===== config.mk =====
export PLATFORM = asap7
export DESIGN_NAME = serial_addsub
export DESIGN_NICKNAME = d
export VERILOG_FILES = /design/src/rtl/serial_arith_pkg.sv /design/src/rtl/serial_add_slice.sv /design/src/rtl/serial_addsub.sv
export SDC_FILE = /design/constraint.sdc
export NUM_CORES = 1
export LEC_CHECK = 0
export BUFFER_PORTS_ARGS = -buffer_cell BUFx2_ASAP7_75t_R
export CORE_UTILIZATION = 58
export CORNER = BC
export CTS_BUF_LIST = BUFx4_ASAP7_75t_R
export CTS_CLUSTER_DIAMETER = 8
export DETAILED_ROUTE_END_ITERATION = 8
export PLACE_DENSITY = 0.83
export RECOVER_POWER = 50
export SLEW_MARGIN = 20
export SYNTH_ARGS = -nofsm -noshare
export SYNTH_HDL_FRONTEND = slang
export SYNTH_SLANG_ARGS = --single-unit
export TNS_END_PERCENT = 1

===== constraint.sdc =====
# times in ps, capacitances in fF
create_clock -name clk -period 190 [get_ports clk]
set_input_delay 9.5 -clock clk [delete_from_list [all_inputs] [get_ports clk]]
set_output_delay 9.5 -clock clk [all_outputs]
set_load 10 [all_outputs]

===== src/rtl/serial_arith_pkg.sv =====
// rtl/serial_arith_pkg.sv - shared types and helpers for the bit-serial adder/subtractor
package serial_arith_pkg;

  typedef enum logic [1:0] {
    IDLE = 2'd0,
    ADD  = 2'd1,
    DONE = 2'd2
  } state_e;

  function automatic int steps(input int width, input int bits_per_cyc);
    return width / bits_per_cyc;
  endfunction

endpackage


===== src/rtl/serial_add_slice.sv =====
// rtl/serial_add_slice.sv - combinational N-bit ripple slice with carry into the MSB
module serial_add_slice #(
  parameter int N = 1
) (
  input  logic [N-1:0] a,
  input  logic [N-1:0] b,
  input  logic         cin,
  output logic [N-1:0] s,
  output logic         cout,
  output logic         c_msb
);

  logic [N:0] total;

  assign total = {1'b0, a} + {1'b0, b} + {{N{1'b0}}, cin};
  assign s     = total[N-1:0];
  assign cout  = total[N];
  // Carry into the top bit recovered from its sum bit: s = a ^ b ^ c.
  assign c_msb = a[N-1] ^ b[N-1] ^ s[N-1];

endmodule


===== src/rtl/serial_addsub.sv =====
// rtl/serial_addsub.sv - bit-serial adder/subtractor, LSB first, valid/ready in and out
module serial_addsub
  import serial_arith_pkg::*;
#(
  parameter int WIDTH        = 8,
  parameter int BITS_PER_CYC = 1
) (
  input  logic             clk,
  input  logic             rst,
  input  logic             in_valid,
  output logic             in_ready,
  input  logic [WIDTH-1:0] a,
  input  logic [WIDTH-1:0] b,
  input  logic             sub,
  output logic             out_valid,
  input  logic             out_ready,
  output logic [WIDTH-1:0] sum,
  output logic             cout,
  output logic             ovf
);

  localparam int STEPS = steps(WIDTH, BITS_PER_CYC);
  localparam int CW    = (STEPS > 1) ? $clog2(STEPS) : 1;
  localparam logic [CW-1:0] LAST = CW'(STEPS - 1);

  if (WIDTH < 2 || BITS_PER_CYC < 1 || (WIDTH % BITS_PER_CYC) != 0) begin : g_param_check
    $error("serial_addsub: WIDTH must be >= 2 and divisible by BITS_PER_CYC");
  end

  state_e            state_q;
  logic [WIDTH-1:0]  a_q, b_q, sum_q;
  logic [CW-1:0]     count_q;
  logic              carry_q, cout_q, ovf_q, in_ready_q, out_valid_q;

  logic [BITS_PER_CYC-1:0] slice_s;
  logic                    slice_cout, slice_cmsb;
  logic [WIDTH-1:0]        sum_d;

  serial_add_slice #(.N(BITS_PER_CYC)) u_slice (
    .a     (a_q[BITS_PER_CYC-1:0]),
    .b     (b_q[BITS_PER_CYC-1:0]),
    .cin   (carry_q),
    .s     (slice_s),
    .cout  (slice_cout),
    .c_msb (slice_cmsb)
  );

  // Each slice result enters at the MSB end so the LSB slice lands at bit 0 after STEPS shifts.
  assign sum_d = (sum_q >> BITS_PER_CYC) | (WIDTH'(slice_s) << (WIDTH - BITS_PER_CYC));

  always_ff @(posedge clk or posedge rst) begin
    if (rst) begin
      state_q     <= IDLE;
      a_q         <= '0;
      b_q         <= '0;
      sum_q       <= '0;
      count_q     <= '0;
      carry_q     <= 1'b0;
      cout_q      <= 1'b0;
      ovf_q       <= 1'b0;
      in_ready_q  <= 1'b1;
      out_valid_q <= 1'b0;
    end else begin
      case (state_q)
        IDLE: begin
          if (in_valid) begin
            a_q        <= a;
            b_q        <= sub ? ~b : b;
            carry_q    <= sub;
            count_q    <= '0;
            in_ready_q <= 1'b0;
            state_q    <= ADD;
          end
        end
        ADD: begin
          a_q     <= a_q >> BITS_PER_CYC;
          b_q     <= b_q >> BITS_PER_CYC;
          sum_q   <= sum_d;
          carry_q <= slice_cout;
          count_q <= count_q + CW'(1);
          if (count_q == LAST) begin
            cout_q      <= slice_cout;
            ovf_q       <= slice_cout ^ slice_cmsb;
            out_valid_q <= 1'b1;
            state_q     <= DONE;
          end
        end
        DONE: begin
          if (out_ready) begin
            out_valid_q <= 1'b0;
            in_ready_q  <= 1'b1;
            state_q     <= IDLE;
          end
        end
        default: begin
          in_ready_q  <= 1'b1;
          out_valid_q <= 1'b0;
          state_q     <= IDLE;
        end
      endcase
    end
  end

  assign in_ready  = in_ready_q;
  assign out_valid = out_valid_q;
  assign sum       = sum_q;
  assign cout      = cout_q;
  assign ovf       = ovf_q;

endmodule


Word-level counts from Yosys, hierarchy flattened
Cells that the tools add are included.

storage, ports and cells
  register bits after elaboration = 34
  input port bits = 21
  output and inout port bits = 12
  logic and storage cells = 52

cells by class
  add/sub/neg operators = 3
  equal/unequal tests = 6
  mux-type cells = 19
  bitwise gates (word level) = 7
  reductions and logical operators = 7

operators by type and width
  operator                                                               count
  8-bit case mux with 2 select lines                                     2
  8-bit two-way mux                                                      3
  3-bit AND reduction                                                    3
  8-bit NOT                                                              1
  7-bit by 8-bit bitwise OR with 8-bit output                            1
  2-bit two-way mux                                                      3
  2-bit inequality test, second input constant                           3
  1-bit case mux with 3 select lines                                     2
  2-bit case mux with 3 select lines                                     1
  3-bit case mux with 2 select lines                                     1
  1-bit two-way mux                                                      5
  2-bit AND reduction                                                    2
  3-bit by 1-bit adder with 3-bit output, second input constant          1
  3-bit equality test, second input constant                             1
  3-bit two-way mux                                                      1
  1-bit bitwise XOR                                                      3
  1-bit by 1-bit adder with 2-bit output                                 1
  2-bit by 1-bit adder with 2-bit output                                 1
  2-bit by 1-bit equality test with 1-bit output, second input constant  1
  2-bit equality test, second input constant                             1
  2-bit zero test                                                        1
  1-bit NOT                                                              2
  1-bit case mux with 2 select lines                                     1
  2-bit nonzero test                                                     1

Depth between registers and ports, before layout
Gate-level depths: netlist of run 1.

  depth after elaboration = 4
  gate-level depth with buffers = 6
  gate-level depth less buffers = 5

Cells and area by module
A second synthesis of run 1 with hierarchy kept.

second synthesis, totals
  cell total of the unflattened synthesis = 185
  area total of the unflattened synthesis = 26.506 um^2

by module, submodules not included
  module            times used  cells each  area an instance (um^2)  sequential area each (um^2)
  serial_addsub     1           181         26.084                   12.889
  serial_add_slice  1           4           0.423                    0.000

Worst setup path after synthesis of run 1
OpenSTA, ideal clock, no wires.

  path type = reg2reg
  from = reg carry_q
  to = reg ovf_q, in the netlist ovf
  library setup time = 14.8 ps
  arrival = 144.4 ps
  required time = 175.2 ps
  slack = 30.8 ps
  stages on the path, launching flop included = 6
  path buffers = 0
  clock period less this slack = 159.2 ps
  path through = DFFASRHQNx1 -> INVx1 -> FAx1 -> XOR2x2 -> OR3x1 -> OA21x2

between the ends
  cells in the longest elaborated chain, start to end = 3

ends and longest elaborated chain
  element                                     line                    RTL
  from (decl)                                 serial_addsub.sv:33     logic carry_q, cout_q, ovf_q, in_ready_q, out_valid_q;
  from (signal assigned)                      serial_addsub.sv:69     carry_q <= sub;
  from (signal assigned)                      serial_addsub.sv:79     carry_q <= slice_cout;
  2-bit by 1-bit adder with 2-bit output (*)  serial_add_slice.sv:15  assign total = {1'b0, a} + {1'b0, b} + {{N{1'b0}}, cin};
  1-bit bitwise XOR                           serial_add_slice.sv:19  assign c_msb = a[N-1] ^ b[N-1] ^ s[N-1];
  1-bit bitwise XOR (*)                       serial_addsub.sv:83     ovf_q <= slice_cout ^ slice_cmsb;
  to (signal assigned)                        serial_addsub.sv:83
  to (decl)                                   serial_addsub.sv:33

Every way passes the cells marked *; elsewhere a longest branch is shown, timed or not.
A chain may end at the register's enable or synchronous reset.

Worst setup path in the final report of run 1
Same ends and word-level chain as after synthesis.

==> impl_results.md, run 1 <==
- RSZ-0062 raised after global routing: no
- Setup Skew: around 1.9 ps
- Die width: 8.65 um
- Tightest Pin Transition: 92.0 ps
- WHS: -0.815 ps
- CP Capture Type: flop
- Filler cells: 233
- Pint: 914 uW
- Register bit count reported by yosys: 34
- Tot Pwr: 1570 uW
- Fmax: 5950 MHz
- Synthesis Warnings: 1
- Core Box Area: roughly 43 sq um
- Total CTS buffers: 5
- Most frequent cells in the layout: 39 x BUFx2, 35 x INVx1, 34 x DFFASRHQNx1, 34 x TIEHIx1, 20 x AO21x1
- Part of the power in registers: 32.3%
- Starting Density: 60.1%
- Net Sw Frac: 41.8%
- Post-synth cell types: 25
- Largest net degree at the start of global routing: 22
- Vias per std cell: 6.01
- Final period util: between 80 and 90%
- CTS root buffer: BUFx4
- Post-Route WL: 440 um
- Number of global-route vias before repair: 1767
- Die area: 74.9 sq um
- Setup Fix Bufs, Post-CTS: 0
- ANT cells: 0
- GRT Util Overall: 7.77%
- Ratio of cells with drive above 1 in the final layout: between 30% and 40%
- Initial DRC count: 72
- Ranking of synthesized cells by area: DFFASRHQNx1 50%, AO21x1 6.8%, OA21x2 6.8%, INVx1 6.0%, XOR2x2 5.6%
- Min-Delay Path Class: in -> async
- Clock-pin slew on the worst setup and hold paths: 15 ps
- CTS H-tree lvls: 2
- Outcome: complete, but fails checks
- First-pass GRT wire length: 744 um
- Avg Cell Area, Syn: 0.142 sq um
- Max cap viols: 0
- CTS tree: built
- Minimum clock period: 168 ps
- First-pass DRT Iterations: 2
- PostCTS Resize Cnt: 0
- Crit start category: flop
- Critical Path AT: 196 ps
- Gr ovfl total: 0
- Failing checks: hold timing
- Vias: 1827
- Drt wl/cell: 1.45 um
- Area of the multi-input gates: 10.1 sq um
- Port Buffers: 32
- GPL Wtd Cong: 0.489
- Post-synth top area share: around half
- Clock Latency Late Sink: 40 ps
- Remaining DRCs: 0
- Fin. Hold Viols: 2
- Clk network pwr share: 10.8%
- Final ANT Viol Nets: 0
- IO Pins: 33
- Slew Viols, Final: 0
- Cell Rows: 24
- Mapped cell area: 25.7 sq um
- Critical Path RT: 218 ps
- Layout Nets: 278
- Relative max-transition margin: between 70% and 80%
- Commonest non-fill, non-tap cell in the layout: BUFx2
- Max IR drop VDD: 9.03 mV
- Final setup violating endpoints: 0
- P per Cell Area: 49500 nW/um^2
- Die height: 8.65 um
- Post-CTS Hold Buffers: 6
- Combinational Power Share: 56.9%
- Leak: ~0.015 uW
- Synth area leader: DFFASRHQNx1
- Critical path peak fanout: 3
- Switch Pwr: 657 uW
- Seq. cell area: around 13 sq um
- Final TNS setup: 0 ps
- P&R area growth vs syn: 23.6%
- Sequential area share after synthesis: 50.2%
- Cells after Synth: 181
- Max Root-Sink Buffers: 2
- WS Path Type: reg -> reg
- CTS sink count: 34
- Detailed Place HPWL: 330 um
==> cells in the mapped netlist <==
| master | number |
|---|---|
| XOR2x2 | 9 |
| AOI21x1 | 2 |
| AND2x4 | 1 |
| NOR2x1 | 8 |
| AO22x1 | 2 |
| INVx2 | 1 |
| NAND2x1 | 2 |
| OAI21x1 | 3 |
| OR4x1 | 2 |
| OA21x2 | 17 |
| BUFx3 | 5 |
| BUFx6f | 1 |
| AO32x1 | 7 |
| OR2x2 | 2 |
| BUFx2 | 5 |
| INVx3 | 1 |
| AND3x1 | 10 |
| AO21x1 | 20 |
| FAx1 | 1 |
| AND2x2 | 2 |
| AND3x2 | 1 |
| TIEHIx1 | 1 |
| INVx1 | 35 |
| DFFASRHQNx1 | 34 |
| OR3x1 | 9 |
==> metal layers <==
metal  vias up  share of wire, %  GRT usage (%)  wire, um
M1         697                 -              -         -
M2         995                32           15.1       141
M3         113                54           16.7       236
M4          22                11           3.38        48
M5           0               3.2           2.62        14
M6           0                 0              0         0
M7           -                 0              0         0
==> path summary, 6_finish.rpt <==
path | startpoint | slack [ps] | cells after the start | endpoint
max | carry_q | 22 | 5 | ovf
min | rst | -0.8 | 3 | a_q[0]
max reg2reg | carry_q | 22 | 5 | ovf
min reg2reg | in_ready | 40 | 1 | in_ready
max in group asynchronous | rst | 120 | 4 | state_q[0]
min in group clk | a[3] | 5 | 4 | a_q[3]
==> stage by stage <==
stage / util [%] / cells / cell area, sq um / setup slack [ps]
after floorplan: - / 214 / 27.1 / 30.8
after global placement: 71.7 / 291 / 30.6 / 23.6
after detailed placement: 71.7 / 291 / 30.6 / 24.6
after CTS: 74.4 / 304 / 31.8 / 22.2
after global routing: 74.4 / 304 / 31.7 / 17.1
final: 74.4 / 304 / 31.7 / 21.9
==> power by group through the flow <==
| stage | registers, uW | logic, uW | clock network (uW) |
|---|---|---|---|
| floorplan | 492 | 802 | 0 |
| global placement | 511 | 880 | 0 |
| detailed placement | 514 | 891 | 0 |
| CTS | 508 | 894 | 171 |
| global route | 514 | 929 | 179 |
| finish | 507 | 893 | 170 |
==> state kept, by name (all words and copies together), names as in the netlist <==
signal and flops:
a_q 8, cout 1, count_q 3, carry_q 1, b_q 8, ovf 1
out_valid 1, state_q 2, sum 8, in_ready 1
==> logic make-up (layout without fill, tap and decap cells) <==
family | after synthesis | in the layout | share of synthesized area, %
other | 1 | 34 | 0.170
adders and majority gates | 1 | 1 | 0.795
and+or+nand+nor | 37 | 37 | 13.0
AOI/OAI and AO/OA | 51 | 51 | 20.0
xor gates and xnor gates | 9 | 9 | 5.62
DFF | 34 | 34 | 50.2
buffers and inverters | 48 | 90 | 10.2
==> critical path: stages (launching register included) <==
cell         delay, ps
DFFASRHQNx1         45
INVx1               15
FAx1                33
XOR2x2              34
OR3x1               12
OA21x2              16
==> layout make-up <==
class,count,area share (%)
inverter,37,5.24
sequential,34,40.6
multi-input combinational,98,31.9
tap,48,4.41
timing repair buffer,46,10.9
tie,34,4.69
clock buffer,7,2.25
(Power assumes the default switching activity.)
==> inputs of run 2 (changes only) <==
--- a/config.mk
+++ b/config.mk
@@ -5,8 +5,9 @@
 export SDC_FILE = /design/constraint.sdc
 export NUM_CORES = 1
 export LEC_CHECK = 0
+export ABC_AREA = 1
 export BUFFER_PORTS_ARGS = -buffer_cell BUFx2_ASAP7_75t_R
-export CORE_UTILIZATION = 58
+export CORE_UTILIZATION = 59
 export CORNER = BC
 export CTS_BUF_LIST = BUFx4_ASAP7_75t_R
 export CTS_CLUSTER_DIAMETER = 8
==> run 2 against run 1 <==
The flow now finishes without violations. Critical path depth increased by 1. Fmax decreased by 3.6%. Via count increased by 14%. Die area increased by 15%. Core utilization increased by 2.4 points. Sequential power increased by 4.5%. Critical endpoint is now state_q[1]. Clock power decreased by 3%. First-iteration DRC count decreased by 76%. Register-to-register slack got worse by 6 ps. Count of clock-buffer cells in the layout decreased by 2. Power increased by 9.9%.
==> impl_results.md, run 2 <==
- Crit path largest cell delay: 60 ps
- Post-Route WL: roughly 530 um
- Worst R2R Start: state_q[1]
- Fmax: 5730 MHz
- Die width: 9.26 um
- Final ANT Viol Nets: 0
- R2r endpoint: state_q[1]
- Synth area leader: DFFASRHQNx1
- GRT Util Overall: 8.03%
- Starting Density: between 60% and 70%
- CTS H-tree lvls: 2
- Relative max-transition margin: 76.2%
- CP max-delay cell: DFFASRHQNx1
- Seq. cell area: 12.9 sq um
- Layout Nets: 333
- Die height: 9.26 um
- Filler cells: roughly 270
- M3 routed WL: 274 um
- Post-synth cell types: 26
- Crit start category: flop
- Cell-by-cell trace of the critical path: INVx8 > NOR2x2 > BUFx3 > NAND2x1 > OAI21x1 > BUFx2
- Gr ovfl total: 0
- Critical Path AT: 213 ps
- Outcome: finished clean
- Max cap viols: 0
- Cell Rows: 26
- First-pass GRT wire length: 889 um
- Worst R2R Setup Slack: 16 ps
- Leak: 0.0185 uW
- Port Buffers: 32
- Slew Viols, Final: 0
- Critical Path RT: 229 ps
- CP Capture Type: flop
- Detailed Place HPWL: roughly 390 um
- GPL Wtd Cong: about 0.54
- M4 routed WL: 37 um
- Crit path buffers/inverters: 3
- Core Box Area: between 50 and 60 sq um
- Sequential area share after synthesis: roughly 41%
- IO Pins: 33
- Asr flop ratio synth: 100%
- Minimum clock period: around 170 ps
- CTS sink count: 34
- PostCTS Resize Cnt: 0
- Critical path peak fanout: 10
- Initial DRC count: 17
- ANT cells: 0
- Worst hold start: out_ready
- Setup Skew: around 2.0 ps
- First-pass DRT Iterations: 2
- Mapped cell area: 31.1 sq um
- P per Cell Area: approximately 45000 nW/um^2
- Vias per std cell: between 5 and 6
- WS Path Type: reg -> reg
- Area of the multi-input gates: 15.2 sq um
- Top cells by count, synth: 36 x INVx1, 34 x DFFASRHQNx1, 25 x NOR2x1, 20 x OAI21x1, 19 x NAND2x1
- RSZ-0062 raised after global routing: no
- Cell family with the largest share of critical-path delay: flip-flops
- Largest net degree at the start of global routing: 24
- P&R area growth vs syn: 24.5%
- Max IR drop VDD: around 9.3 mV
- Synthesis Warnings: 1
- Ratio of cells with drive above 1 in the final layout: 33.3%
- Ranking of synthesized cells by area: DFFASRHQNx1 41%, NOR3x1 8.3%, OAI21x1 7.5%, NOR2x1 7.0%, NAND2x1 5.3%
- Fin. Hold Viols: 0
- M2 WL: 194 um
- CTS root buffer: BUFx4
- Most frequent cell after synthesis: INVx1
- Max Root-Sink Buffers: 2
- Remaining DRCs: 0
- Final period util: roughly nine tenths
- Total CTS buffers: 5
- Commonest non-fill, non-tap cell in the layout: BUFx2
- CTS tree: built
- Vias: between 2000 and 2500
- WHS: 0.972 ps
- FF-to-FF path depth: 6
- Hold depth: 4
- Final TNS setup: 0 ps
- Tightest Pin Transition: 76.2 ps
- Hold Crit Endpoint: out_valid
- Number of global-route vias before repair: between 2000 and 2500
- Clock Latency Late Sink: between 40 and 50 ps
- Clock-pin slew on the worst setup and hold paths: roughly 16 ps
- Final setup violating endpoints: 0
- Avg Cell Area, Syn: 0.145 sq um
- Die area: 85.7 sq um
- Main synth FF type: DFFASRHQNx1
- Min-Delay Path Class: in -> reg
- Post-synth top area share: 41.4%
- Drt wl/cell: approximately 1.4 um
- Most frequent cells in the layout: 56 x BUFx2, 36 x INVx1, 34 x DFFASRHQNx1, 34 x TIEHIx1, 25 x NOR2x1
- Cells after Synth: approximately 220
- Register bit count reported by yosys: 34
==> run 2: changes by cell type after synthesis, moves of 11 or more <==
cell     change
AO21x1      -11
NAND2x1     +17
NOR2x1      +17
NOR3x1      +16
OA21x2      -15
OAI21x1     +17
==> run 2: worst max-delay path by stage <==
stage / cells past startpoint / slack (ps) / endpoint / from
finish: 6 / 16 / state_q[1] / state_q[1]
global route: 6 / 12 / state_q[1] / state_q[1]
global placement: 6 / 24 / b_q[5] / state_q[1]
detailed placement: 6 / 23 / b_q[6] / state_q[1]
floorplan: 5 / 27 / in_ready / state_q[0]
CTS: 6 / 16 / state_q[1] / state_q[1]
==> run 2: tightest hold or removal path, stage by stage <==
cell     delay [ps]
BUFx2            10
BUFx2            12
OA21x2           16
OAI21x1           7
==> run 2: power breakdown <==
group	internal, uW	switching [uW]	leakage [uW]
Clock	69.2	95.4	0.000495
Sequential	423	106	0.00379
Combinational	376	656	0.0142
Total	869	858	0.0185
==> run 2: cells by family after synthesis <==
kind of cell	after synthesis	share of synthesized area, %
and+or+nand+nor	77	27.6
buffers and inverters	49	9.56
AOI/OAI and AO/OA	43	15.5
DFF	34	41.4
xor gates and xnor gates	10	5.16
adders and majority gates	1	0.656
other	1	0.141
==> run 2: per-layer routing <==
metal	up-vias	global-route usage (%)	part of all wire [%]
M7	-	0	0
M6	0	0	0
M5	2	2.56	3.4
M4	20	2.97	7.0
M3	100	16.9	52
M2	1138	16.6	37
M1	814	-	-
==> run 2: timing repair <==
action	in CTS	in global routing
endpoints found under the hold margin	30	0
setup buffers	0	0
hold buffers	23	0
==> run 2: area by class of cell <==
type | count | area share, %
clock inverter | 3 | 0.490
tie | 34 | 3.84
sequential | 34 | 33.3
multi-input combinational | 131 | 39.2
timing repair buffer | 66 | 13.1
tap | 52 | 3.92
clock buffer | 5 | 1.32
inverter | 39 | 4.78
==> run 2: through the flow <==
step	worst slack, ps	instances	instance area [sq um]	total power [uW]	util, %
final	15.6	364	38.7	1730	76.8
after detailed placement	23.0	333	36.4	1560	72.2
after global placement	24.0	333	36.4	1540	72.2
after CTS	16.2	364	38.8	1730	76.9
after floorplan	27.3	248	32.5	1430	-
after global routing	11.7	364	38.7	1790	76.8
==> inputs of run 3 (changes only) <==
--- a/config.mk
+++ b/config.mk
@@ -7,12 +7,14 @@
 export LEC_CHECK = 0
 export ABC_AREA = 1
 export BUFFER_PORTS_ARGS = -buffer_cell BUFx2_ASAP7_75t_R
-export CORE_UTILIZATION = 59
+export CELL_PAD_IN_SITES_DETAIL_PLACEMENT = 1
+export CELL_PAD_IN_SITES_GLOBAL_PLACEMENT = 2
+export CORE_UTILIZATION = 40
 export CORNER = BC
 export CTS_BUF_LIST = BUFx4_ASAP7_75t_R
 export CTS_CLUSTER_DIAMETER = 8
 export DETAILED_ROUTE_END_ITERATION = 8
-export PLACE_DENSITY = 0.83
+export PLACE_DENSITY_LB_ADDON = 0.1
 export RECOVER_POWER = 50
 export SLEW_MARGIN = 20
 export SYNTH_ARGS = -nofsm -noshare
==> run 3 against run 2 <==
Hold slack got worse by 0.63 ps. Die area increased by 36%. Design area increased by 0.98%. First-iteration DRC count increased by 71%. Power decreased by 0.48%. Clock power about the same. Wire length increased by 3.6%. Flip-flop and latch count unchanged. Combinational power about the same.
==> impl_results.md, run 3 (synthesis gave the netlist of run 2 again) <==
- Outcome: finished clean
- Crit path buffers/inverters: 3
- Cell-by-cell trace of the critical path: BUFx6f > NOR2x2 > BUFx3 > NAND2x1 > OAI21x1 > BUFx2
- GPL Wtd Cong: 0.520
- Critical Path AT: 207 ps
- CP Capture Type: flop
- Remaining DRCs: 0
- Most frequent cells in the layout: 57 x BUFx2, 36 x INVx1, 34 x DFFASRHQNx1, 34 x TIEHIx1, 25 x NOR2x1
- Crit path largest cell delay: 53 ps
- Drt wl/cell: 1.45 um
- Filler cells: around 550
- Final TNS setup: 0 ps
- M4 routed WL: 30 um
- Total CTS buffers: 5
- Relative max-transition margin: 77.1%
- Post-Route WL: 544 um
- Leak: 0.0185 uW
- Clock Latency Late Sink: 41 ps
- Detailed Place HPWL: 416 um
- Seq. cell area: between 10 and 15 sq um
- Max IR drop VDD: 8.17 mV
- Minimum clock period: 178 ps
- Cell family with the largest share of critical-path delay: buffers and inverters
- Die width: 10.8 um
- Setup Skew: 1.99 ps
- Area of the multi-input gates: 15.2 sq um
- Max Root-Sink Buffers: 2
- P per Cell Area: about 44000 nW/um^2
- Starting Density: 41.1%
- CTS root buffer: BUFx4
- Vias: 2028
- IO Pins: 33
- Largest net degree at the start of global routing: 19
- GRT Util Overall: 6.36%
- P&R area growth vs syn: 25.7%
- WS Path Type: reg -> reg
- Ratio of cells with drive above 1 in the final layout: roughly a third
- M3 routed WL: roughly 280 um
- Vias per std cell: 5.39
- CTS sink count: 34
- CTS H-tree lvls: 2
- Placed Instances: between 300 and 400
- Port Buffers: 32
- First-pass DRT Iterations: 2
- Gr ovfl total: 0
- Die area: 117 sq um
- Finished Layout Cells: 376
- Clock-pin slew on the worst setup and hold paths: 17 ps
- M2 WL: 219 um
- Max cap viols: 0
- Core Box Area: 75.6 sq um
- CP max-delay cell: DFFASRHQNx1
- Layout Nets: 333
- RSZ-0062 raised after global routing: no
- Final setup violating endpoints: 0
- Final period util: 93.6%
- Cell Rows: 32
- Number of global-route vias before repair: 2159
- ANT cells: 0
- Final ANT Viol Nets: 0
- Setup Fix Bufs, Post-CTS: 0
- Min-Delay Path Class: in -> reg
- Critical Path RT: 219 ps
- Critical path peak fanout: 14
- Commonest non-fill, non-tap cell in the layout: BUFx2
- Slew Viols, Final: 0
- Fin. Hold Viols: 0
- Initial DRC count: 29
- Crit start category: flop
- CTS tree: built
- Tightest Pin Transition: 73.4 ps
- Die height: 10.8 um
- Fmax: 5620 MHz
- First-pass GRT wire length: ~940 um
run 3: worst register-to-register path, stage by stage (launching register included):
cell,delay (ps)
DFFASRHQNx1,53
BUFx6f,27
NOR2x2,25
BUFx3,26
NAND2x1,14
OAI21x1,8
BUFx2,14
run 3: final timing paths:
kind | start | endpoint | slack [ps] | cells after the start
worst min-delay path | out_ready | out_valid | 0.3 | 4
worst max-delay path | state_q[0] | state_q[1] | 12 | 6
min in group asynchronous | rst | a_q[7] | 1 | 4
worst min register to register | out_valid | out_valid | 39 | 1
worst max register to register | state_q[0] | state_q[1] | 12 | 6
max in group asynchronous | rst | in_ready | 129 | 5
run 3: layer usage:
| metal | global-route usage, % | share of wire (%) | up-vias |
|---|---|---|---|
| M1 | - | - | 814 |
| M2 | 13.4 | 40 | 1127 |
| M3 | 13.5 | 51 | 68 |
| M4 | 1.82 | 5.5 | 19 |
| M5 | 2.15 | 3.3 | 0 |
| M6 | 0 | 0 | 0 |
| M7 | 0 | 0 | - |
run 3: per-stage QoR:
step	instance area (sq um)	hold WS (ps)	util [%]	power [uW]	worst slack [ps]
after global placement	36.8	18.7	48.6	1550	22.4
final	39.1	0.343	51.7	1720	12.2
after CTS	39.1	0.550	51.8	1730	12.3
after floorplan	32.5	4.80	-	1430	27.3
after detailed placement	36.8	18.8	48.6	1560	20.9
after global routing	39.1	0.415	51.7	1790	5.84
run 3: layout make-up:
cell class | instances | area share [%]
Clock buffer | 5 | 1.31
Clock inverter | 3 | 0.448
Inverter | 39 | 4.74
Multi-Input combinational cell | 131 | 38.9
Sequential cell | 34 | 33.0
Tap cell | 64 | 4.77
Tie cell | 34 | 3.80
Timing Repair Buffer | 66 | 13.1
run 3: what timing repair did:
item,in CTS,in global routing
hold buffers,23,0
gates resized for setup,0,0
endpoints found under the hold margin,26,0
run 3: report_power, final:
group / leakage, uW / internal [uW] / switching, uW
combinational: 0.0142 / 374 / 660
clock: 0.000478 / 68.2 / 95.8
sequential: 0.00379 / 423 / 97.5
total: 0.0185 / 866 / 853
